The PDK used here is IHP SG13G2 with a modified .lib file: the timing, capacitance and power values were changed, while the .lef, .gds and wire RC files are unchanged. All results below are for the modified .lib, and differ from what the original PDK gives.

--- src/rtl/collider_pkg.sv ---
// Shared grid geometry, neighbour offset table and scan FSM encoding for the
// calorimeter tower cluster scanner.
package collider_pkg;

  localparam int N_ETA = 32;
  localparam int N_PHI = 32;
  localparam int ETA_W = 5;
  localparam int PHI_W = 5;
  localparam int IDX_W = ETA_W + PHI_W;
  localparam int ET_W  = 10;
  localparam int SUM_W = 14;
  localparam int NBR_N = 8;
  localparam int NBR_W = 3;

  // Neighbour visiting order: the row below the seed, then the seed row, then the row above.
  localparam logic signed [1:0] NBR_DETA [NBR_N] = '{2'sb11, 2'sb00, 2'sb01, 2'sb11,
                                                      2'sb01, 2'sb11, 2'sb00, 2'sb01};
  localparam logic signed [1:0] NBR_DPHI [NBR_N] = '{2'sb11, 2'sb11, 2'sb11, 2'sb00,
                                                      2'sb00, 2'sb01, 2'sb01, 2'sb01};

  typedef enum logic [2:0] {
    ST_IDLE,
    ST_SEED_RD,
    ST_SEED_WT,
    ST_NBR_RD,
    ST_NBR_WT,
    ST_EMIT,
    ST_ADV,
    ST_DONE
  } state_e;

endpackage

--- src/rtl/tower_nbr_addr.sv ---
// Maps a seed position and neighbour number to the neighbour's grid address,
// with phi wrapping, eta bounded, and its raster order relative to the seed.
module tower_nbr_addr
  import collider_pkg::*;
(
  input  logic [ETA_W-1:0] seed_eta_i,
  input  logic [PHI_W-1:0] seed_phi_i,
  input  logic [NBR_W-1:0] nbr_sel_i,
  output logic [ETA_W-1:0] nbr_eta_o,
  output logic [PHI_W-1:0] nbr_phi_o,
  output logic             in_grid_o,
  output logic             precedes_o
);

  logic signed [1:0] deta;
  logic signed [1:0] dphi;
  logic [ETA_W+1:0]  eta_ext;

  assign deta = NBR_DETA[nbr_sel_i];
  assign dphi = NBR_DPHI[nbr_sel_i];

  // Two guard bits catch both -1 and 32 as off-grid.
  assign eta_ext   = {2'b00, seed_eta_i} + {{ETA_W{deta[1]}}, deta};
  assign in_grid_o = (eta_ext[ETA_W+1:ETA_W] == 2'b00);
  assign nbr_eta_o = eta_ext[ETA_W-1:0];

  assign nbr_phi_o  = seed_phi_i + {{(PHI_W-2){dphi[1]}}, dphi};
  assign precedes_o = ({nbr_phi_o, nbr_eta_o} < {seed_phi_i, seed_eta_i});

endmodule

--- src/rtl/tower_cluster_scan.sv ---
// Raster-scans the unpacked tower grid, qualifies local-maximum seeds above
// threshold and streams one 3x3 cluster record per seed over valid/ready.
module tower_cluster_scan
  import collider_pkg::*;
#(
  parameter int SEED_THR = 20,
  parameter int MAX_CL   = 64
) (
  input  logic             clk_i,
  input  logic             rst_ni,
  input  logic             start_i,
  output logic             rd_en_o,
  output logic [ETA_W-1:0] rd_eta_o,
  output logic [PHI_W-1:0] rd_phi_o,
  input  logic [ET_W-1:0]  rd_et_i,
  output logic             cl_valid_o,
  input  logic             cl_ready_i,
  output logic [ETA_W-1:0] cl_eta_o,
  output logic [PHI_W-1:0] cl_phi_o,
  output logic [SUM_W-1:0] cl_et_o,
  output logic             busy_o,
  output logic             done_o,
  output logic             overflow_o
);

  localparam int               CNT_W    = $clog2(MAX_CL + 1);
  localparam logic [IDX_W-1:0] LAST_IDX = IDX_W'(N_ETA * N_PHI - 1);

  state_e           state_q, state_d;
  logic [IDX_W-1:0] idx_q, idx_d;
  logic [NBR_W-1:0] nbr_q, nbr_d;
  logic [ET_W-1:0]  seed_et_q, seed_et_d;
  logic [SUM_W-1:0] sum_q, sum_d;
  logic             lose_q, lose_d;
  logic [CNT_W-1:0] count_q, count_d;
  logic             overflow_q, overflow_d;
  logic [ETA_W-1:0] last_eta_q;
  logic [PHI_W-1:0] last_phi_q;

  logic             rd_en;
  logic             nbr_fail;
  logic [ETA_W-1:0] seed_eta, nbr_eta, rd_eta;
  logic [PHI_W-1:0] seed_phi, nbr_phi, rd_phi;
  logic             nbr_in_grid, nbr_precedes;

  assign seed_eta = idx_q[ETA_W-1:0];
  assign seed_phi = idx_q[IDX_W-1:ETA_W];

  tower_nbr_addr u_nbr_addr (
    .seed_eta_i (seed_eta),
    .seed_phi_i (seed_phi),
    .nbr_sel_i  (nbr_q),
    .nbr_eta_o  (nbr_eta),
    .nbr_phi_o  (nbr_phi),
    .in_grid_o  (nbr_in_grid),
    .precedes_o (nbr_precedes)
  );

  always_comb begin
    state_d    = state_q;
    idx_d      = idx_q;
    nbr_d      = nbr_q;
    seed_et_d  = seed_et_q;
    sum_d      = sum_q;
    lose_d     = lose_q;
    count_d    = count_q;
    overflow_d = overflow_q;
    rd_en      = 1'b0;
    nbr_fail   = 1'b0;
    case (state_q)
      ST_IDLE: begin
        if (start_i) begin
          state_d    = ST_SEED_RD;
          idx_d      = '0;
          count_d    = '0;
          overflow_d = 1'b0;
        end
      end
      ST_SEED_RD: begin
        rd_en   = 1'b1;
        state_d = ST_SEED_WT;
      end
      ST_SEED_WT: begin
        if (rd_et_i < ET_W'(SEED_THR)) begin
          state_d = ST_ADV;
        end else begin
          seed_et_d = rd_et_i;
          sum_d     = SUM_W'(rd_et_i);
          nbr_d     = '0;
          lose_d    = 1'b0;
          state_d   = ST_NBR_RD;
        end
      end
      ST_NBR_RD: begin
        rd_en   = nbr_in_grid;
        state_d = ST_NBR_WT;
      end
      ST_NBR_WT: begin
        // Ties go to the seed earlier in raster order.
        if (nbr_in_grid) begin
          sum_d    = sum_q + SUM_W'(rd_et_i);
          nbr_fail = nbr_precedes ? (seed_et_q <= rd_et_i) : (seed_et_q < rd_et_i);
        end
        lose_d = lose_q | nbr_fail;
        if (nbr_q == NBR_W'(NBR_N - 1)) begin
          if (lose_d) begin
            state_d = ST_ADV;
          end else if (count_q < CNT_W'(MAX_CL)) begin
            state_d = ST_EMIT;
          end else begin
            overflow_d = 1'b1;
            state_d    = ST_ADV;
          end
        end else begin
          nbr_d   = nbr_q + NBR_W'(1);
          state_d = ST_NBR_RD;
        end
      end
      ST_EMIT: begin
        if (cl_ready_i) begin
          count_d = count_q + CNT_W'(1);
          state_d = ST_ADV;
        end
      end
      ST_ADV: begin
        if (idx_q == LAST_IDX) begin
          state_d = ST_DONE;
        end else begin
          idx_d   = idx_q + IDX_W'(1);
          state_d = ST_SEED_RD;
        end
      end
      ST_DONE: state_d = ST_IDLE;
      default: state_d = ST_IDLE;
    endcase
  end

  always_ff @(posedge clk_i or negedge rst_ni) begin
    if (!rst_ni) begin
      state_q    <= ST_IDLE;
      idx_q      <= '0;
      nbr_q      <= '0;
      seed_et_q  <= '0;
      sum_q      <= '0;
      lose_q     <= 1'b0;
      count_q    <= '0;
      overflow_q <= 1'b0;
      last_eta_q <= '0;
      last_phi_q <= '0;
    end else begin
      state_q    <= state_d;
      idx_q      <= idx_d;
      nbr_q      <= nbr_d;
      seed_et_q  <= seed_et_d;
      sum_q      <= sum_d;
      lose_q     <= lose_d;
      count_q    <= count_d;
      overflow_q <= overflow_d;
      if (rd_en) begin
        last_eta_q <= rd_eta;
        last_phi_q <= rd_phi;
      end
    end
  end

  // The read address holds its last issued value between strobes.
  assign rd_eta   = (state_q == ST_SEED_RD) ? seed_eta : nbr_eta;
  assign rd_phi   = (state_q == ST_SEED_RD) ? seed_phi : nbr_phi;
  assign rd_en_o  = rd_en;
  assign rd_eta_o = rd_en ? rd_eta : last_eta_q;
  assign rd_phi_o = rd_en ? rd_phi : last_phi_q;

  assign cl_valid_o = (state_q == ST_EMIT);
  assign cl_eta_o   = seed_eta;
  assign cl_phi_o   = seed_phi;
  assign cl_et_o    = sum_q;
  assign busy_o     = (state_q != ST_IDLE) && (state_q != ST_DONE);
  assign done_o     = (state_q == ST_DONE);
  assign overflow_o = overflow_q;

endmodule

--- config.mk ---
export PLATFORM = ihp-sg13g2
export DESIGN_NAME = tower_cluster_scan
export DESIGN_NICKNAME = d
export VERILOG_FILES = /design/src/rtl/collider_pkg.sv /design/src/rtl/tower_nbr_addr.sv /design/src/rtl/tower_cluster_scan.sv
export SDC_FILE = /design/constraint.sdc
export NUM_CORES = 1
export LEC_CHECK = 0
export ABC_AREA = 1
export BUFFER_PORTS_ARGS = -buffer_cell sg13g2_buf_2
export CORE_MARGIN = 20
export CORE_UTILIZATION = 25
export DETAILED_ROUTE_END_ITERATION = 16
export LIB_FILES = /design/modified/sg13g2_stdcell_typ_1p20V_25C.lib
export MAX_ROUTING_LAYER = Metal4
export SLEW_MARGIN = 30
export SYNTH_ARGS = -nofsm -noshare
export SYNTH_HDL_FRONTEND = slang
export SYNTH_HIERARCHICAL = 1
export SYNTH_SLANG_ARGS = --single-unit
--- constraint.sdc ---
create_clock -name clk_i -period 1.5 [get_ports clk_i]
set_clock_uncertainty 0.2 [all_clocks]
set_input_delay 0.075 -clock clk_i [delete_from_list [all_inputs] [get_ports clk_i]]
set_output_delay 0.075 -clock clk_i [all_outputs]
set_load 0.02 [all_outputs]
--- ihp-sg13g2_excerpts/config.mk ---
# From ihp-sg13g2/config.mk (excerpt)
# A value set with ?= is a default, which the design's own settings replace.
export DONT_USE_CELLS += \
sg13g2_lgcp_1 \
sg13g2_sighold \
sg13g2_slgcp_1 \
sg13g2_dfrbp_2
export IO_PLACER_V ?= Metal2
export IO_PLACER_H ?= Metal3
export CORE_MARGIN ?= 17.5
export PLACE_DENSITY ?= 0.65
export MIN_ROUTING_LAYER    ?= Metal2
export MAX_ROUTING_LAYER    ?= Metal5
--- ihp-sg13g2_excerpts/tech.lef ---
# From ihp-sg13g2/lef/sg13g2_tech.lef (excerpt)
LAYER Metal2
  TYPE ROUTING ;
  DIRECTION VERTICAL ;
  PITCH 0.48 ;
  WIDTH 0.20 ;
END Metal2
LAYER Metal3
  TYPE ROUTING ;
  DIRECTION HORIZONTAL ;
  PITCH 0.42 ;
  WIDTH 0.20 ;
END Metal3
LAYER Metal4
  TYPE ROUTING ;
  DIRECTION VERTICAL ;
  PITCH 0.48 ;
  WIDTH 0.20 ;
END Metal4
LAYER Metal5
  TYPE ROUTING ;
  DIRECTION HORIZONTAL ;
  PITCH 0.42 ;
  WIDTH 0.20 ;
END Metal5
# From ihp-sg13g2/lef/sg13g2_stdcell.lef (excerpt)
SITE CoreSite
  CLASS CORE ;
  SIZE 0.48 BY 3.78 ;
END CoreSite
--- ihp-sg13g2_excerpts/setRC.tcl ---
# From ihp-sg13g2/setRC.tcl (excerpt)
# kohm/um and pF/um, for estimates until the routed wires are extracted.
set_layer_rc -layer Metal2 -resistance 2.53519E-03 -capacitance 1.69121E-04
set_layer_rc -layer Metal3 -resistance 1.54329E-03 -capacitance 1.82832E-04
set_layer_rc -layer Metal4 -resistance 6.31424E-04 -capacitance 1.66454E-04
set_layer_rc -layer Metal5 -resistance 6.84051E-04 -capacitance 8.57431E-05
set_wire_rc -signal -resistance 2.07259E-03 -capacitance 1.73072E-04
set_wire_rc -clock -resistance 2.48603E-03 -capacitance 1.44812E-04
--- ihp-sg13g2_excerpts/modified/cells.lib ---
/* Modified .lib (not the original IHP SG13G2 values) */
/* An excerpt, not the whole library; the values are the modified ones that the flow read. Cells:
   for some kinds of gate, the type with the most total area after synthesis (run 1). Some cells of
   the worst setup path after layout (run 1) are included. Some of that path's arcs have their delay
   table, with only the index points near the path's slews and loads. Further tables are examples,
   with their first few index points only. Other cells, attributes and tables are omitted. */
/* /design/modified/sg13g2_stdcell_typ_1p20V_25C.lib (modified) */
library (sg13g2_stdcell_typ_1p20V_25C) {
  delay_model : table_lookup;
  capacitive_load_unit (1,pf);
  leakage_power_unit : "1pW";
  time_unit : "1ns";
  voltage_unit : "1V";
  nom_voltage : 1.2;
  power_lut_template (POWER_7x7ds1) {
    variable_1 : input_transition_time;
    variable_2 : total_output_net_capacitance;
  }
  lu_table_template (TIMING_DELAY_7x7ds1) {
    variable_1 : input_net_transition;
    variable_2 : total_output_net_capacitance;
  }
  power_lut_template (passive_POWER_7x1ds1) {
    variable_1 : input_transition_time;
  }
  cell (sg13g2_a21oi_1) {
    area : 9.072;
    cell_leakage_power : 60.6728;
    pin (Y) {
      direction : "output";
      function : "!((A1*A2)+B1)";
      max_capacitance : 0.3;
      timing () {
        related_pin : "A1";
        timing_sense : negative_unate;
        timing_type : combinational;
        cell_rise (TIMING_DELAY_7x7ds1) {
          index_1 ("0.0186, 0.0966");
          index_2 ("0.001, 0.0234");
          values ( \
            "0.0426883, 0.16262", \
            "0.0661095, 0.192157" \
          );
        }
      }
    }
    pin (A1) {
      direction : "input";
      capacitance : 0.00325503;
      rise_capacitance : 0.00322479;
      fall_capacitance : 0.00328527;
    }
    pin (A2) {
      direction : "input";
      capacitance : 0.00329345;
      rise_capacitance : 0.00334349;
      fall_capacitance : 0.00324341;
    }
    pin (B1) {
      direction : "input";
      capacitance : 0.00310855;
      rise_capacitance : 0.0031847;
      fall_capacitance : 0.00303241;
    }
  }
  cell (sg13g2_and4_1) {
    area : 14.5152;
    cell_leakage_power : 75.9545;
    pin (X) {
      direction : "output";
      function : "(A*B*C*D)";
      max_capacitance : 0.3;
      timing () {
        related_pin : "A";
        timing_sense : positive_unate;
        timing_type : combinational;
        cell_rise (TIMING_DELAY_7x7ds1) {
          index_1 ("0.0186, 0.0966");
          index_2 ("0.001, 0.0234");
          values ( \
            "0.0921642, 0.159286", \
            "0.116527, 0.184205" \
          );
        }
      }
    }
    pin (A) {
      direction : "input";
      capacitance : 0.00246456;
      rise_capacitance : 0.00245066;
      fall_capacitance : 0.00247847;
    }
    pin (B) {
      direction : "input";
      capacitance : 0.00259562;
      rise_capacitance : 0.00263147;
      fall_capacitance : 0.00255976;
    }
    pin (C) {
      direction : "input";
      capacitance : 0.00259084;
      rise_capacitance : 0.00263637;
      fall_capacitance : 0.00254531;
    }
    pin (D) {
      direction : "input";
      capacitance : 0.00259912;
      rise_capacitance : 0.00265446;
      fall_capacitance : 0.00254376;
    }
  }
  cell (sg13g2_buf_1) {
    area : 7.2576;
    cell_leakage_power : 52.9522;
    pin (X) {
      direction : "output";
      function : "A";
      max_capacitance : 0.3;
    }
    pin (A) {
      direction : "input";
      capacitance : 0.00233129;
      rise_capacitance : 0.00236151;
      fall_capacitance : 0.00230107;
    }
  }
  cell (sg13g2_buf_2) {
    area : 9.072;
    pin (X) {
      direction : "output";
      function : "A";
      max_capacitance : 0.6;
      timing () {
        related_pin : "A";
        timing_sense : positive_unate;
        timing_type : combinational;
        cell_fall (TIMING_DELAY_7x7ds1) {
          index_1 ("0.0186, 0.0966, 0.174");
          index_2 ("0.001, 0.0468");
          values ( \
            "0.0482277, 0.0968287", \
            "0.0768897, 0.126518", \
            "0.0957338, 0.146867" \
          );
        }
      }
    }
    pin (A) {
      direction : "input";
      capacitance : 0.00269784;
      rise_capacitance : 0.00274289;
      fall_capacitance : 0.00265279;
    }
  }
  cell (sg13g2_dfrbpq_1) {
    area : 48.9888;
    cell_leakage_power : 219.522;
    pin (Q) {
      direction : "output";
      function : "IQ";
      max_capacitance : 0.3;
    }
    pin (CLK) {
      direction : "input";
      capacitance : 0.00246502;
      rise_capacitance : 0.00264272;
      fall_capacitance : 0.00225769;
      internal_power () {
        rise_power (passive_POWER_7x1ds1) {
          index_1 ("0.0186, 0.0966");
          values ( \
            "0.00950025, 0.00916803" \
          );
        }
      }
    }
    pin (D) {
      direction : "input";
      capacitance : 0.00126346;
      rise_capacitance : 0.00125448;
      fall_capacitance : 0.00127245;
    }
    pin (RESET_B) {
      direction : "input";
      capacitance : 0.00452713;
      rise_capacitance : 0.00453597;
      fall_capacitance : 0.00451976;
    }
    ff (IQ,IQN) {
      clear : "RESET_B'";
      clocked_on : "CLK";
      next_state : "D";
    }
  }
  cell (sg13g2_dfrbpq_2) {
    area : 50.8032;
    pin (Q) {
      direction : "output";
      function : "IQ";
      max_capacitance : 0.6;
      timing () {
        related_pin : "CLK";
        timing_sense : non_unate;
        timing_type : rising_edge;
        cell_rise (TIMING_DELAY_7x7ds1) {
          index_1 ("0.0186, 0.0966, 0.174");
          index_2 ("0.001, 0.0468");
          values ( \
            "0.133983, 0.191396", \
            "0.164022, 0.221428", \
            "0.184572, 0.241965" \
          );
        }
      }
    }
    pin (CLK) {
      direction : "input";
      capacitance : 0.00247336;
      rise_capacitance : 0.00265137;
      fall_capacitance : 0.00226568;
    }
    pin (D) {
      direction : "input";
      capacitance : 0.00126672;
      rise_capacitance : 0.00125786;
      fall_capacitance : 0.00127558;
    }
    pin (RESET_B) {
      direction : "input";
      capacitance : 0.00456634;
      rise_capacitance : 0.00457556;
      fall_capacitance : 0.00455866;
    }
    ff (IQ,IQN) {
      clear : "RESET_B'";
      clocked_on : "CLK";
      next_state : "D";
    }
  }
  cell (sg13g2_inv_1) {
    area : 5.4432;
    cell_leakage_power : 25.2013;
    pin (Y) {
      direction : "output";
      function : "!(A)";
      max_capacitance : 0.3;
      timing () {
        related_pin : "A";
        timing_sense : negative_unate;
        timing_type : combinational;
        cell_rise (TIMING_DELAY_7x7ds1) {
          index_1 ("0.0186, 0.0966");
          index_2 ("0.001, 0.0234");
          values ( \
            "0.0148066, 0.0611258", \
            "0.02868, 0.0917129" \
          );
        }
      }
      internal_power () {
        related_pin : "A";
        rise_power (POWER_7x7ds1) {
          index_1 ("0.0186, 0.0966");
          index_2 ("0.001, 0.0234, 0.039");
          values ( \
            "0.000986941, 0.00126914, 0.00126526", \
            "0.000986648, 0.00111205, 0.00116188" \
          );
        }
      }
    }
    pin (A) {
      direction : "input";
      capacitance : 0.00220794;
      rise_capacitance : 0.00224778;
      fall_capacitance : 0.0021681;
    }
  }
  cell (sg13g2_nand2_1) {
    area : 7.2576;
    cell_leakage_power : 45.4975;
    pin (Y) {
      direction : "output";
      function : "!(A*B)";
      max_capacitance : 0.3;
      timing () {
        related_pin : "A";
        timing_sense : negative_unate;
        timing_type : combinational;
        cell_rise (TIMING_DELAY_7x7ds1) {
          index_1 ("0.0186, 0.0966");
          index_2 ("0.001, 0.0234, 0.039");
          values ( \
            "0.0286247, 0.109444, 0.163921", \
            "0.0550691, 0.163186, 0.219607" \
          );
        }
      }
    }
    pin (A) {
      direction : "input";
      capacitance : 0.0026262;
      rise_capacitance : 0.00266415;
      fall_capacitance : 0.00258824;
    }
    pin (B) {
      direction : "input";
      capacitance : 0.00271009;
      rise_capacitance : 0.00281739;
      fall_capacitance : 0.00260278;
    }
  }
  cell (sg13g2_nor2_1) {
    area : 7.2576;
    cell_leakage_power : 38.974;
    pin (Y) {
      direction : "output";
      function : "!(A+B)";
      max_capacitance : 0.3;
      timing () {
        related_pin : "B";
        timing_sense : negative_unate;
        timing_type : combinational;
        cell_fall (TIMING_DELAY_7x7ds1) {
          index_1 ("0.0186, 0.0966, 0.174");
          index_2 ("0.001, 0.0234");
          values ( \
            "0.0157959, 0.0530932", \
            "0.0311015, 0.0862423", \
            "0.0392714, 0.110993" \
          );
        }
      }
      internal_power () {
        related_pin : "B";
        rise_power (POWER_7x7ds1) {
          index_1 ("0.0186, 0.0966");
          index_2 ("0.001, 0.0234");
          values ( \
            "0.0015888, 0.00188597", \
            "0.00152947, 0.00170581" \
          );
        }
      }
    }
    pin (A) {
      direction : "input";
      capacitance : 0.00228051;
      rise_capacitance : 0.00225914;
      fall_capacitance : 0.00230189;
    }
    pin (B) {
      direction : "input";
      capacitance : 0.00218929;
      rise_capacitance : 0.00224458;
      fall_capacitance : 0.00213401;
    }
  }
  cell (sg13g2_nor3_2) {
    area : 16.3296;
    pin (Y) {
      direction : "output";
      function : "!(A+B+C)";
      max_capacitance : 0.6;
      timing () {
        related_pin : "A";
        timing_sense : negative_unate;
        timing_type : combinational;
        cell_rise (TIMING_DELAY_7x7ds1) {
          index_1 ("0.0186, 0.0966, 0.174");
          index_2 ("0.001, 0.0468");
          values ( \
            "0.0502707, 0.197649", \
            "0.0683211, 0.217347", \
            "0.079038, 0.232998" \
          );
        }
      }
      timing () {
        related_pin : "B";
        timing_sense : negative_unate;
        timing_type : combinational;
        cell_rise (TIMING_DELAY_7x7ds1) {
          index_1 ("0.0186, 0.0966");
          index_2 ("0.001, 0.0468");
          values ( \
            "0.0465822, 0.193964", \
            "0.0642554, 0.214911" \
          );
        }
      }
      timing () {
        related_pin : "C";
        timing_sense : negative_unate;
        timing_type : combinational;
        cell_fall (TIMING_DELAY_7x7ds1) {
          index_1 ("0.0186, 0.0966, 0.174");
          index_2 ("0.001, 0.0468, 0.078");
          values ( \
            "0.0157794, 0.0540279, 0.0789206", \
            "0.0312412, 0.0874519, 0.114394", \
            "0.0391612, 0.112462, 0.144084" \
          );
        }
      }
    }
    pin (A) {
      direction : "input";
      capacitance : 0.00431977;
      rise_capacitance : 0.00427043;
      fall_capacitance : 0.0043691;
    }
    pin (B) {
      direction : "input";
      capacitance : 0.00431385;
      rise_capacitance : 0.00431261;
      fall_capacitance : 0.00431508;
    }
    pin (C) {
      direction : "input";
      capacitance : 0.00417889;
      rise_capacitance : 0.00430736;
      fall_capacitance : 0.0040504;
    }
  }
  cell (sg13g2_o21ai_1) {
    area : 9.072;
    cell_leakage_power : 92.4472;
    pin (Y) {
      direction : "output";
      function : "!((A1+A2)*B1)";
      max_capacitance : 0.3;
      timing () {
        related_pin : "A1";
        timing_sense : negative_unate;
        timing_type : combinational;
        cell_rise (TIMING_DELAY_7x7ds1) {
          index_1 ("0.0186, 0.0966");
          index_2 ("0.001, 0.0234");
          values ( \
            "0.070852, 0.237045", \
            "0.101069, 0.271394" \
          );
        }
      }
    }
    pin (A1) {
      direction : "input";
      capacitance : 0.00323669;
      rise_capacitance : 0.00332561;
      fall_capacitance : 0.00314776;
    }
    pin (A2) {
      direction : "input";
      capacitance : 0.00320698;
      rise_capacitance : 0.00338644;
      fall_capacitance : 0.00302751;
    }
    pin (B1) {
      direction : "input";
      capacitance : 0.00308124;
      rise_capacitance : 0.00316764;
      fall_capacitance : 0.00299485;
    }
  }
  cell (sg13g2_xnor2_1) {
    area : 14.5152;
    cell_leakage_power : 105.174;
    pin (Y) {
      direction : "output";
      function : "!(A^B)";
      max_capacitance : 0.3;
      timing () {
        related_pin : "A";
        timing_sense : non_unate;
        timing_type : combinational;
        cell_rise (TIMING_DELAY_7x7ds1) {
          index_1 ("0.0186, 0.0966");
          index_2 ("0.001, 0.0234, 0.039");
          values ( \
            "0.0533082, 0.182687, 0.27082", \
            "0.080299, 0.214211, 0.302701" \
          );
        }
      }
    }
    pin (A) {
      direction : "input";
      capacitance : 0.00624019;
      rise_capacitance : 0.00627703;
      fall_capacitance : 0.00620335;
    }
    pin (B) {
      direction : "input";
      capacitance : 0.00564802;
      rise_capacitance : 0.00567167;
      fall_capacitance : 0.00562438;
    }
  }
}
Results with the modified .lib:
-- Yosys cells after proc, flatten, opt, wreduce, memory -nomap -nowiden
Memories as Yosys holds them, arrays and structs flattened.
Cells that the tools add are included.
- flip-flop bits (word level): 59
- bits in latches: 0
- RAM bits: 0
- ROM bits: 32
- input bits: 14
- output and inout bits: 39
- word-level logic and storage cells: 101
- memories: 2
- add/sub/neg operators: 6
- $mul: 0
- div/mod/pow operators: 0
- magnitude comparators: 6
- eq/ne operators: 19
- shift operators: 0
- multiplexer cells: 39
- bitwise logic cells: 3
- reduce and logical (&&, ||, !) cells: 16
- memory list (memory ; words ; bits a word ; read ports ; clocked after memory_dff ; wr ports ; RTL line ; text):
    (name not given) ; 8 ; 2 ; 1 ; 0 ; 0 ; tower_nbr_addr.sv:20 ; assign dphi = NBR_DPHI[nbr_sel_i];
    (name not given) ; 8 ; 2 ; 1 ; 0 ; 0 ; tower_nbr_addr.sv:19 ; assign deta = NBR_DETA[nbr_sel_i];
- operators by type and width (kind ; number):
    $mux W14 ; 2
    $pmux W14 S2 ; 1
    $pmux W3 S8 ; 1
    $mux W3 ; 7
    $lt A10 B10 Y1 ; 2
    $mux W10 ; 2
    $mux W5 ; 4
    $pmux W10 S2 ; 1
    $ne A2 B2 Y1 const B ; 8
    $eq A3 B3 Y1 const B ; 5
    $add A14 B10 Y14 ; 1
    $mux W7 ; 2
    $pmux W7 S2 ; 1
    $mux W2 ; 6
    $reduce_and A3 Y1 ; 4
    $add A10 B1 Y10 const B ; 1
    $eq A10 B10 Y1 const B ; 1
    $le A10 B10 Y1 ; 1
    $lt A10 B5 Y1 const B ; 1
    $mux W1 ; 8
    $reduce_bool A2 Y1 ; 4
    $add A6 B2 Y7 ; 1
    $add A7 B1 Y7 const B ; 1
    $lt A7 B7 Y1 const B ; 1
    18 further kinds ; 23

-- Longest topological paths before layout
Gate-level depths: netlist (run 1).
- depth after elaboration: 13
- depth in mapped cells: 28
- gate-level depth less buffers: 28

-- Modules after synthesis
The synthesis (run 1) kept the hierarchy.
- modules (own cells, without submodules) (module ; instances ; cells each ; area each (um2) ; seq. area each (um2)):
    tower_cluster_scan ; 1 ; 478 ; 6327.9 ; 2890.3
    tower_nbr_addr ; 1 ; 117 ; 1092.2 ; 0.0

-- Least setup slack after synthesis (run 1)
No wires, ideal clock.
- kind: reg2reg
- from: register idx_q[0]
- to: register last_eta_q[0]
- library setup time: 0.166 ns
- arrival: 1.252 ns
- required time: 1.134 ns
- path slack: -0.118 ns
- stages on the path, launching flop included: 19
- path buffers: 2
- period minus slack after synthesis: 1.618 ns
- cells stage by stage: dfrbpq_1 inv_1 nor3_1 inv_1 nor3_2 nor2b_2 inv_1 nor2_1 nor2_2 nor4_1 a21oi_1 inv_1 nor2b_1 buf_1 nor2_1 inv_1 buf_1 nor2_1 a221oi_1
- word-level cells in the longest chain between the ends: 4
- elaborated cells on any way between the ends: 5
- those cells by class: 1 x add/sub; 3 x mux; 1 x reduce/logical
- ends and longest elaborated chain (item ; RTL line ; text):
    from (decl) ; tower_cluster_scan.sv:30 ; logic [IDX_W-1:0] idx_q, idx_d;
    from (signal assigned) ; tower_cluster_scan.sv:152 ; idx_q <= idx_d;
    $add A6 B2 Y7 ; tower_nbr_addr.sv:23 ; assign eta_ext = {2'b00, seed_eta_i} + {{ETA_W{deta[1]}}, deta};
    $logic_not A2 Y1 ; tower_nbr_addr.sv:24 ; assign in_grid_o = (eta_ext[ETA_W+1:ETA_W] == 2'b00);
    net nbr_in_grid ; tower_cluster_scan.sv:44 ; logic nbr_in_grid, nbr_precedes;
    $pmux W1 S2 ; tower_cluster_scan.sv:70 ; case (state_q)
    net rd_en_o ; tower_cluster_scan.sv:12 ; output logic rd_en_o,
    $mux W5 ; - ;
    net rd_eta_o[0] ; tower_cluster_scan.sv:13 ; output logic [ETA_W-1:0] rd_eta_o,
    to (signal assigned) ; tower_cluster_scan.sv:160 ; last_eta_q <= rd_eta;
    to (decl) ; tower_cluster_scan.sv:37 ; logic [ETA_W-1:0] last_eta_q;
The timed path passes the listed nets, and every way through them passes these cells.
A chain may end at the register's enable or synchronous reset.

-- Final worst setup path (run 1)
- from: register nbr_q[0]
- to: register overflow_q, in the netlist overflow_o
- word-level cells in the longest chain between the ends: 12
- elaborated cells on any way between the ends: 19
- those cells by class: 2 x add/sub; 1 x order compare; 3 x eq/ne; 7 x mux; 2 x bitwise; 2 x reduce/logical; 2 x memory
- ends and longest elaborated chain (item ; RTL line ; text):
    from (decl) ; tower_cluster_scan.sv:31 ; logic [NBR_W-1:0] nbr_q, nbr_d;
    from (signal assigned) ; tower_cluster_scan.sv:153 ; nbr_q <= nbr_d;
    $not A3 Y4 (implied by the code) (*) ; tower_nbr_addr.sv:19, tower_nbr_addr.sv:20 ;
    $mem_v2 Z8 W2 (on tied branches) ; - ;
    $mux W2 (on tied branches) (2 in a row) ; tower_nbr_addr.sv:19, tower_nbr_addr.sv:20 ;
    $add A6 B2 Y7 / $add A5 B5 Y5 (equally long branches) ; tower_nbr_addr.sv:23, tower_nbr_addr.sv:27 ;
    $lt A10 B10 Y1 (*) ; tower_nbr_addr.sv:28 ; assign precedes_o = ({nbr_phi_o, nbr_eta_o} < {seed_phi_i, seed_eta_i});
    net nbr_precedes ; tower_cluster_scan.sv:44 ;
    $mux W1 (*) ; tower_cluster_scan.sv:102 ; nbr_fail = nbr_precedes ? (seed_et_q <= rd_et_i) : (seed_et_q < rd_et_i);
    $mux W1 (*) ; tower_cluster_scan.sv:100 ; if (nbr_in_grid) begin
    $mux W1 (*) ; tower_cluster_scan.sv:70 ;
    $or A1 B1 Y1 (*) ; tower_cluster_scan.sv:104 ; lose_d = lose_q | nbr_fail;
    $ne A2 B2 Y1 (no source line) (*) ; - ;
    $reduce_and A5 Y1 (no source line) (*) ; - ;
    to (signal assigned) ; tower_cluster_scan.sv:158 ; overflow_q <= overflow_d;
    to (decl) ; tower_cluster_scan.sv:36 ; logic overflow_q, overflow_d;
Mark *: on every way through the listed nets, which the timed path passes. The rest lies on a longest branch. The select of a mux whose other input is x is not followed.

-- Cells and area after synthesis (run 1), for the excerpt's cell types
- instances and area (library cell ; number ; total area (um2)):
    dfrbpq_1 ; 59 ; 2890.3
    nor2_1 ; 143 ; 1037.8
    inv_1 ; 130 ; 707.6
    a21oi_1 ; 48 ; 435.5
    nor3_2 ; 15 ; 244.9
    xnor2_1 ; 9 ; 130.6
    o21ai_1 ; 8 ; 72.6
    buf_1 ; 8 ; 58.1
    and4_1 ; 2 ; 29.0
    nand2_1 ; 3 ; 21.8
    other types (17) ; 170 ; 1791.9
    total ; 595 ; 7420.1

-- Worst setup path after layout (run 1), arc by arc
Loads are pin plus wire capacitance. Wire resistance can move a delay away from a plain table lookup.
- kind: reg2reg
- clock arrival at the launching flip-flop: 0.2247 ns
- arcs (library cell ; arc ; edges ; wire delay to the input (ns) ; input transition (ns) ; output load (pF) ; arc delay (ns)):
    dfrbpq_2 ; CLK to Q ; rise to rise ; 0.0000 ; 0.0198 ; 0.0222 ; 0.1609
    nor2_2 ; B to Y ; rise to fall ; 0.0002 ; 0.0456 ; 0.0130 ; 0.0323
    nor3_2 ; B to Y ; fall to rise ; 0.0001 ; 0.0241 ; 0.0122 ; 0.0838
    buf_1 ; A to X ; rise to rise ; 0.0001 ; 0.0782 ; 0.0060 ; 0.0711
    nor3_2 ; A to Y ; rise to fall ; 0.0001 ; 0.0281 ; 0.0113 ; 0.0307
    nor3_2 ; B to Y ; fall to rise ; 0.0001 ; 0.0248 ; 0.0102 ; 0.0775
    nor2b_2 ; A to Y ; rise to fall ; 0.0001 ; 0.0694 ; 0.0091 ; 0.0328
    buf_2 ; A to X ; fall to fall ; 0.0000 ; 0.0224 ; 0.0093 ; 0.0584
    nor3_2 ; A to Y ; fall to rise ; 0.0001 ; 0.0213 ; 0.0104 ; 0.0813
    nor2_2 ; B to Y ; rise to fall ; 0.0001 ; 0.0750 ; 0.0046 ; 0.0289
    nor2_2 ; B to Y ; fall to rise ; 0.0000 ; 0.0179 ; 0.0103 ; 0.0425
    nor3_2 ; C to Y ; rise to fall ; 0.0001 ; 0.0416 ; 0.0054 ; 0.0245
    [4 not listed] ; - ; - ; - ; - ; - ; -
    nor2b_1 ; A to Y ; rise to fall ; 0.0000 ; 0.0240 ; 0.0048 ; 0.0234
    nor2b_2 ; A to Y ; fall to rise ; 0.0000 ; 0.0208 ; 0.0074 ; 0.0362
    nor2b_2 ; B_N to Y ; rise to rise ; 0.0002 ; 0.0345 ; 0.0031 ; 0.0666
    and4_1 ; A to X ; rise to rise ; 0.0000 ; 0.0232 ; 0.0037 ; 0.1018
    and4_1 ; B to X ; rise to rise ; 0.0000 ; 0.0340 ; 0.0038 ; 0.1165
    nor2_1 ; A to Y ; rise to fall ; 0.0000 ; 0.0348 ; 0.0048 ; 0.0288
    nor2_2 ; B to Y ; fall to rise ; 0.0000 ; 0.0202 ; 0.0071 ; 0.0360
    nor2_1 ; B to Y ; rise to fall ; 0.0001 ; 0.0329 ; 0.0046 ; 0.0251
    nor2_2 ; B to Y ; fall to rise ; 0.0000 ; 0.0202 ; 0.0100 ; 0.0424
    nor2b_1 ; A to Y ; rise to fall ; 0.0001 ; 0.0464 ; 0.0036 ; 0.0263
    nor2_1 ; B to Y ; fall to rise ; 0.0000 ; 0.0183 ; 0.0028 ; 0.0330
    nor2_1 ; B to Y ; rise to fall ; 0.0000 ; 0.0308 ; 0.0024 ; 0.0208
- arrival: 1.6475 ns
- required time: 1.4341 ns
- path slack: -0.2133 ns

Results with the modified .lib:
==> flow_summary.json, run 1 <==
{
  "outcome": "finished, violations left",
  "violations": "max-fanout violations, negative setup slack",
  "finalNetCount": 784,
  "synthMuxAreaShare_pct": 0,
  "grt_first_pass_wirelength_um": 25180,
  "crit_path_top_delay_cell": "dfrbpq_2",
  "maxSlewViolCount": 0,
  "hold_viol": 0,
  "synth_top_area_share_pct": 38.95,
  "cts_root_buf": "buf_8",
  "synth_compound_area_share_pct": 12.68,
  "row_count": 44,
  "powerDensity_mw_per_mm2": 847.6,
  "ys_seq_area_share_pct": 38.95,
  "crit_family": "simple AND/OR/NAND/NOR gates",
  "fp.coreArea_sq_mm": 0.02858,
  "numCtsBuffers": 17,
  "path_buf_inv": 3,
  "ys.flop_type": "dfrbpq_1",
  "vias": 4233,
  "ys_warn_count": 4,
  "cts_buffer_depth": 2,
  "dp.final_hpwl_um": 12090,
  "fill_cells": 1895,
  "grt-ovfl-total": 0,
  "start_kind": "register",
  "drv_cap": 0,
  "avgSynthCellArea_sq_um": 12.47,
  "max_slew.worst_pin.slew_ns": 0.2514,
  "synthSimpleGateAreaFrac_pct": 33.28,
  "synthesis.area_sq_mm": 0.007421,
  "period_minus_slack_ns": 1.713,
  "hp-class": "reg2reg",
  "htreeDepth": 4,
  "fmax_mhz": 583.7,
  "worstPathMaxFanout": 4,
  "dieWidth_um": 212.3,
  "p_leak_nw": 700.3,
  "portBuffers": 52,
  "ys_top_cells_by_area": "dfrbpq_1 39%, nor2_1 14%, inv_1 9.5%",
  "yosys_register_bits": 59,
  "netlist_instances": 595,
  "cts.sinks": 59,
  "design_area_sq_mm": 0.01002,
  "synth_comb_area_leader": "simple AND/OR/NAND/NOR gates",
  "wl_um": 15970,
  "synth_area_leader_cell": "dfrbpq_1",
  "grt_pass1_vias": 4231,
  "synth_cell_type_count": 27,
  "period_share_pct": 114.2,
  "endpoint_kind": "register",
  "final-setup-viol-count": 30,
  "via_per_inst": 5.406,
  "drt_iter0_markers": 188,
  "dpl_worst_slack_ns": -0.1754,
  "synth_common_cells": "143 x nor2_1, 130 x inv_1, 59 x dfrbpq_1",
  "grt_setup_unrepaired": "yes",
  "drt_first_pass_iters": 4,
  "wl_per_cell_um": 20.40,
  "area_growth_pct": 35.06,
  "syn_nets": 609,
  "antenna_found_initial": 0,
  "tap_cells": 0,
  "ir_drop_mv": 10.70,
  "io_pins": 53,
  "tns_ns": -4.569,
  "ant_nets": 0,
  "dpl-instance-area_sq_mm": 0.008323,
  "synth_xor_xnor_area_share_pct": 1.956,
  "critPathMaxStageDelay_ns": 0.16,
  "setup_ws_ns": -0.2133,
  "grt_max_degree": 17,
  "die_area_sq_mm": 0.04507,
  "cp_data_arrival_time_ns": 1.65,
  "start_util_pct": 25.96,
  "slew_headroom_pct": 89.98,
  "drv_fanout": 1,
  "cp.required_ns": 1.43,
  "worstSkewPairLatency_ns": 0.23,
  "post-synth-top-count-cell": "nor2_1",
  "drive_gt1_share_pct": 29.25,
  "chipHeight_um": 212.3,
  "clk_pin_slew_ns": 0.02,
  "critical_path_class": "reg2reg",
  "gp_congestion": 0.5732,
  "track_usage_pct": 6.723,
  "drc": 0,
  "n_antenna_cell": 0,
  "cts_tree": "built"
}
-- metal layers --
layer	wire length, um	global-route usage (%)
Metal3	6201	7.015
Metal2	9131	13.07
Metal5	0	-
Metal4	637	0
-- timing repair --
item	4_1_cts	5_1_grt
setup buffers	33	20
hold buffers	13	0
hold endpoints to repair	48	0
resized for setup	32	47
setup endpoints to repair	30	42
pin swaps	8	17
-- worst min-delay path, delay by kind of cell (launching register included) --
| kind | cells | cell delay (ns) |
|---|---|---|
| DFF | 1 | 0.13 |
| AOI/OAI and AO/OA | 1 | 0.03 |
| and+or+nand+nor | 1 | 0.02 |
-- registers in the layout (all words and copies together) (netlist names) --
register,cells
last_eta_q,5
count_q,7
overflow_o,1
last_phi_q,5
lose_q,1
cl_et_o,14
idx_q,10
seed_et_q,10
state_q,3
nbr_q,3
-- final cells by class --
class	count	area [sq um]	area share, %
clock buffer	22	794.7	7.929
clock inverter	10	54.43	0.5431
inverter	149	881.8	8.798
multi-input combinational	376	3763	37.55
sequential	59	2899	28.93
timing repair buffer	167	1629	16.26
-- worst paths after layout --
kind	cells after the start	endpoint	slack (ns)	startpoint
max	27	overflow_o	-0.21	nbr_q[0]
min	2	count_q[5]	0.02	count_q[5]
max reg2reg	27	overflow_o	-0.21	nbr_q[0]
min reg2reg	2	count_q[5]	0.02	count_q[5]
max in group asynchronous	4	idx_q[5]	0.60	rst_ni
min in group asynchronous	2	cl_et_o[4]	0.11	rst_ni
-- placed cells by master, fill, tap and decap left out --
cell type        n
a21o_1           1
a21oi_1         42
a21oi_2          7
a221oi_1        13
a22oi_1         20
and2_1           2
and4_1           2
buf_1           76
buf_16          17
buf_2           73
buf_4            1
buf_8            9
dfrbpq_1        54
dfrbpq_2         5
dlygate4sd3_1   13
inv_1          132
inv_2           21
inv_4            6
nand2_1          3
nand2_2          1
nor2_1         122
nor2_2          45
nor2b_1         25
nor2b_2         17
nor3_1          24
nor3_2          25
nor4_1           7
nor4_2           2
o21ai_1          8
xnor2_1          9
xor2_1           1
-- report_power, final --
part           total, W  internal (W)  switching (W)
Sequential      0.00275       0.00253       0.000220
Combinational   0.00387       0.00151        0.00236
Clock           0.00188       0.00125       0.000626
Total           0.00850       0.00529        0.00321
-- cell families after synthesis --
logic type / after synthesis
DFF: 59
AOI/OAI and AO/OA: 91
buffers and inverters: 160
xor gates and xnor gates: 10
and+or+nand+nor: 275
-- per-stage QoR --
stage               total power (W)  hold slack, ns  std cells  utilization [%]
global route               0.009158         0.03367        783            35.07
floorplan                  0.004875        -0.04739        595                -
finish                     0.008495         0.01691        783            35.07
detailed placement         0.005983         0.01564        705            29.12
global placement           0.005938         0.01321        705            29.12
CTS                        0.008302         0.01917        780            34.12
Power figures use the tool's default switching activity.
==> run 2, diff against run 1 <==
==> constraint.sdc (replaced) <==
create_clock -name clk_i -period 2 [get_ports clk_i]
set_clock_uncertainty 0.2 [all_clocks]
set_input_delay 0.1 -clock clk_i [delete_from_list [all_inputs] [get_ports clk_i]]
set_output_delay 0.1 -clock clk_i [all_outputs]
set_load 0.02 [all_outputs]
Results with the modified .lib:
==> run 2 against run 1 <==
  * The run ends with max-fanout violations unresolved
  * Final area fell by 10%
  * Count of clock-buffer cells in the layout did not move
  * Critical path type unchanged
  * Largest cell class unchanged
  * Via count fell by 7.9%
  * Non-clock buffer count fell by 73
  * Register-to-register slack improved by 0.37 ns
  * Sequential share of layout area rose by 3.1 points
  * Highest routed layer unchanged
==> flow_summary.json, run 2 (synthesized netlist as in run 1, its figures left out) <==
{
  "outcome": "finished, violations left",
  "violations": "max-fanout violations",
  "area_growth_pct": 21.54,
  "largest_register_ffs": 14,
  "wl_per_cell_um": 21.69,
  "n_antenna_cell": 0,
  "htreeDepth": 4,
  "row_count": 44,
  "dpl_worst_slack_ns": 0.2129,
  "critPathMaxStageDelay_ns": 0.18,
  "numCtsBuffers": 17,
  "critical_path_class": "reg2reg",
  "slew_headroom_pct": 90.31,
  "fmax_mhz": 541.3,
  "setup_ws_ns": 0.1527,
  "worstSkewPairLatency_ns": 0.23,
  "crit_path_top_delay_cell": "dfrbpq_1",
  "start_kind": "register",
  "path_buf_inv": 4,
  "hold_viol": 0,
  "drive_gt1_share_pct": 21.86,
  "cpMostUsedCell": "nor2_1",
  "gp_congestion": 0.5763,
  "dpl-instance-area_sq_mm": 0.007949,
  "final_common_cell": "nor2_1",
  "portBuffers": 52,
  "crit_family": "simple AND/OR/NAND/NOR gates",
  "period_minus_slack_ns": 1.847,
  "via_per_inst": 5.571,
  "cts_root_buf": "buf_8",
  "drt_iter0_markers": 218,
  "worstPathMaxFanout": 6,
  "powerDensity_mw_per_mm2": 638.3,
  "final-setup-viol-count": 0,
  "max_slew.worst_pin.slew_ns": 0.2430,
  "drc": 0,
  "drt_first_pass_iters": 4,
  "cts.sinks": 59,
  "start_util_pct": 25.96,
  "dieWidth_um": 212.3,
  "design_area_sq_mm": 0.009019,
  "grt_first_pass_wirelength_um": 23890,
  "wl_um": 15180,
  "io_pins": 53,
  "ant_nets": 0,
  "die_area_sq_mm": 0.04507,
  "antenna_found_initial": 0,
  "tap_cells": 0,
  "endpoint_kind": "register",
  "maxSlewViolCount": 0,
  "cp_data_arrival_time_ns": 1.77,
  "hp-class": "reg2reg",
  "tns_ns": 0,
  "cts_buffer_depth": 2,
  "cts_tree": "built",
  "drv_fanout": 1,
  "ir_drop_mv": 5.910,
  "grt_max_degree": 17,
  "vias": 3900,
  "layout_common_cells": "142 x nor2_1, 129 x inv_1, 59 x buf_2",
  "drv_cap": 0,
  "reg2reg_slack_ns": 0.15,
  "cp.required_ns": 1.93,
  "finalNetCount": 711,
  "period_share_pct": 92.36,
  "grt_pass1_vias": 3922,
  "dp.final_hpwl_um": 11890,
  "track_usage_pct": 6.388,
  "clk_pin_slew_ns": 0.02,
  "fp.coreArea_sq_mm": 0.02858,
  "grt-ovfl-total": 0,
  "p_leak_nw": 732.1,
  "chipHeight_um": 212.3
}
[run 2: changes by cell type in the layout (fill, tap and decap cells not counted), sizes merged]
cell,change
buf,-74
inv,-10
dlygate4sd3,+1
[run 2: report_power, final]
| group | internal (W) | switching (W) |
|---|---|---|
| clock network | 0.000926 | 0.000453 |
| registers | 0.00189 | 0.000167 |
| logic | 0.000776 | 0.00154 |
[run 2: layout make-up]
cell class	count	area [sq um]
flip-flops and latches	59	2892
inverters	149	865.5
multi-input cells	376	3560
repair buffers	94	907.2
clock buffers	22	794.7
fillers	1925	19560
[run 2: final timing paths]
path	start	endpoint	cells past startpoint
max	nbr_q[1]	state_q[1]	25
min	count_q[5]	count_q[5]	2
max reg2reg	nbr_q[1]	state_q[1]	25
min reg2reg	count_q[5]	count_q[5]	2
max in group asynchronous	rst_ni	count_q[5]	5
min in group asynchronous	rst_ni	cl_et_o[1]	2
[run 2: timing repair]
item / 4_1_cts / 5_1_grt
hold buffers: 14 / 0
hold endpoints to repair: 33 / 0
endpoints found under the setup margin: 0 / 8
setup buffers: 0 / 5
gates resized for setup: 0 / 4
[run 2: worst register-to-register path, stage delays in order, from the launching register on]
cell,delay [ns]
dfrbpq_1,0.18
nor2_2,0.04
nor3_2,0.07
nor2_2,0.04
buf_2,0.07
buf_1,0.07
xnor2_1,0.12
nor3_2,0.11
nor2_2,0.03
nor2_2,0.05
nor3_2,0.03
nor2b_2,0.04
nor2_1,0.02
inv_1,0.02
nor2b_1,0.06
nor2b_1,0.02
nor2b_2,0.03
nor2b_1,0.07
and4_1,0.11
and4_1,0.12
nor2_1,0.02
nor2_1,0.05
nor2_1,0.03
nor2_1,0.07
inv_1,0.03
a21oi_1,0.05
[run 2: layer usage]
| metal | track usage [%] | up-vias | wire (um) |
|---|---|---|---|
| Metal5 | - | - | 0 |
| Metal4 | 0 | 0 | 419 |
| Metal3 | 6.657 | 71 | 6017 |
| Metal2 | 12.43 | 1706 | 8747 |
| Metal1 | - | 2123 | - |
[run 2: through the flow]
step / total power (W) / instances / hold slack [ns] / utilization [%]
6_report: 0.005757 / 700 / 0.01813 / 31.56
3_3_place_gp: 0.004302 / 659 / 0.01281 / 27.81
2_1_floorplan: 0.003622 / 595 / -0.02239 / -
3_5_place_dp: 0.004338 / 659 / 0.01572 / 27.81
5_1_grt: 0.006219 / 700 / 0.03359 / 31.56
4_1_cts: 0.005783 / 695 / 0.01920 / 31.39
==> run 3, diff against run 2 <==
--- a/config.mk
+++ b/config.mk
@@ -8,10 +8,11 @@
 export ABC_AREA = 1
 export BUFFER_PORTS_ARGS = -buffer_cell sg13g2_buf_2
 export CORE_MARGIN = 20
-export CORE_UTILIZATION = 25
+export CORE_UTILIZATION = 50
 export DETAILED_ROUTE_END_ITERATION = 16
 export LIB_FILES = /design/modified/sg13g2_stdcell_typ_1p20V_25C.lib
 export MAX_ROUTING_LAYER = Metal4
+export PLACE_DENSITY = 0.71
 export SLEW_MARGIN = 30
 export SYNTH_ARGS = -nofsm -noshare
 export SYNTH_HDL_FRONTEND = slang
==> constraint.sdc (replaced) <==
create_clock -name clk_i -period 2.2 [get_ports clk_i]
set_clock_uncertainty 0.2 [all_clocks]
set_input_delay 0.11 -clock clk_i [delete_from_list [all_inputs] [get_ports clk_i]]
set_output_delay 0.11 -clock clk_i [all_outputs]
set_load 0.02 [all_outputs]
Results with the modified .lib:
==> run 3 against run 2 <==
  * The flow still finishes with violations (max-fanout violations)
  * Sequential power fell by 9%
  * Sequential cell count stayed put
  * Register-to-register slack improved by 0.11 ns
  * Critical path depth fell by 5
  * Total power shrank 19%
  * Via count is 1.1% higher
  * Global-route usage increased by 4.3 points
  * Final area is 4.6% lower
  * Setup slack better by 0.084 ns
  * Final cell count down 0.86%
  * Worst hold slack improved by 0.0049 ns
  * Clock power decreased by 46%
==> flow_summary.json, run 3 (synthesized netlist as in run 1, its figures left out) <==
{
  "outcome": "finished, violations left",
  "violations": "max-fanout violations",
  "n_antenna_cell": 0,
  "drt_iter0_markers": 241,
  "grt-ovfl-total": 0,
  "sw_frac_of_total_pct": 39.16,
  "final-setup-viol-count": 0,
  "r2r_end": "cl_et_o[6]",
  "final_common_cell": "nor2_1",
  "p_clk_share_pct": 16.0,
  "tns_ns": 0,
  "gp_congestion": 0.6027,
  "power_frac_comb_pct": 43.8,
  "powerDensity_mw_per_mm2": 541.8,
  "tap_cells": 0,
  "io_pins": 53,
  "cts_root_buf": "buf_4",
  "cp.required_ns": 1.89,
  "drv_cap": 0,
  "fmax_mhz": 509.3,
  "area_growth_pct": 15.99,
  "numCtsBuffers": 17,
  "postCtsSetupBuffers": 0,
  "wl_um": 14260,
  "worstSkewPairLatency_ns": 0.26,
  "endpoint_kind": "output pin",
  "slew_headroom_pct": 90.76,
  "row_count": 31,
  "cts_buffer_depth": 2,
  "largest_register_ffs": 14,
  "drt_first_pass_iters": 4,
  "drc": 0,
  "period_minus_slack_ns": 1.964,
  "ir_drop_mv": 8.682,
  "p_leak_nw": 217.5,
  "hp-start": "count_q[5]",
  "drive_gt1_share_pct": 21.33,
  "grt_pass1_vias": 3967,
  "via_per_inst": 5.683,
  "switchingPower_w": 0.001826,
  "dieWidth_um": 161.8,
  "finalNetCount": 705,
  "hp-class": "reg2reg",
  "rr_worst_depth": 19,
  "clk_pin_slew_ns": 0.02,
  "antenna_found_initial": 0,
  "wl_per_cell_um": 20.54,
  "dp.final_hpwl_um": 11460,
  "fp.coreArea_sq_mm": 0.01423,
  "grt_first_pass_wirelength_um": 23310,
  "htreeDepth": 4,
  "start_kind": "register",
  "portBuffers": 52,
  "worstPathMaxFanout": 8,
  "p_seq_share_pct": 40.3,
  "grt_setup_unrepaired": "no",
  "layout_common_cells": "143 x nor2_1, 130 x inv_1, 59 x dfrbpq_1",
  "setup_ws_ns": 0.2364,
  "holdPathStages": 2,
  "vias": 3944,
  "cp_data_arrival_time_ns": 1.65,
  "ant_nets": 0,
  "holdPathEnd": "count_q[5]",
  "die_area_sq_mm": 0.02619,
  "critical_path_class": "reg2out",
  "chipHeight_um": 161.8,
  "drv_fanout": 1,
  "cts_tree": "built",
  "hold_viol": 0,
  "internal-power_w": 0.002837,
  "max_slew.worst_pin.slew_ns": 0.2316,
  "crit-reg2reg-launch": "nbr_q[1]",
  "track_usage_pct": 10.64,
  "maxSlewViolCount": 0,
  "cts.sinks": 59,
  "dpl_worst_slack_ns": 0.4003,
  "start_util_pct": 52.15,
  "grt_max_degree": 17,
  "period_share_pct": 89.25,
  "reg2reg_slack_ns": 0.26
}
run 3: per-stage QoR:
step / hold slack, ns / util [%] / cells / cell area, sq um / power, W
after global routing: 0.03747 / 60.49 / 694 / 8608 / 0.005034
final: 0.02307 / 60.49 / 694 / 8608 / 0.004663
after CTS: 0.02120 / 60.49 / 694 / 8608 / 0.004701
after global placement: 0.01293 / 55.81 / 658 / 7942 / 0.003838
after floorplan: -0.01239 / - / 595 / 7421 / 0.003292
after detailed placement: 0.01262 / 55.81 / 658 / 7942 / 0.003911
run 3: power groups by stage:
stage	combinational, W	sequential, W	clock [W]
after CTS	0.00206	0.00188	0.000765
after floorplan	0.00138	0.00191	0
after detailed placement	0.00202	0.00189	0
after global placement	0.00196	0.00187	0
after global routing	0.00233	0.00191	0.000801
final	0.00204	0.00188	0.000745
run 3: area by class of cell:
class | count | area [sq um]
clock buffers | 22 | 437.3
fillers | 801 | 5623
inverters | 149 | 863.7
multi-input cells | 376 | 3556
flip-flops and latches | 59 | 2890
repair buffers | 88 | 860.0
run 3: repair_timing:
item                                   4_1_cts  5_1_grt
gates resized for setup                      0        0
hold buffers                                14        0
endpoints found under the hold margin       45        0
setup endpoints to repair                    0        0
run 3: worst max-delay path: stages, from the launching register on:
cell and delay (ns):
dfrbpq_1 0.18, inv_2 0.03, nor2_2 0.04, nor3_2 0.03
nor2_2 0.11, nor2_2 0.04, nor3_2 0.07, nor2b_2 0.04
inv_1 0.03, nor2_1 0.03, nor2_2 0.05, nor4_1 0.03
a21oi_1 0.08, inv_1 0.05, nor2b_1 0.08, nor2_1 0.03
inv_1 0.08, buf_1 0.13, nor2_1 0.04, a221oi_1 0.10
buf_2 0.11
run 3: worst max-delay path by stage:
stage / depth (start not counted) / start / slack, ns / to
detailed placement: 24 / nbr_q[1] / 0.40 / state_q[1]
global route: 18 / nbr_q[2] / 0.009 / rd_eta_o[0]
finish: 20 / nbr_q[1] / 0.24 / rd_eta_o[0]
CTS: 18 / nbr_q[2] / 0.20 / rd_phi_o[4]
global placement: 25 / nbr_q[1] / 0.51 / overflow_o
floorplan: 18 / idx_q[0] / 0.58 / last_eta_q[0]
run 3: per-layer routing:
layer / wire length, um / global-route usage (%)
Metal5: 0 / -
Metal4: 320 / 0.05240
Metal3: 6037 / 11.82
Metal2: 7898 / 19.69
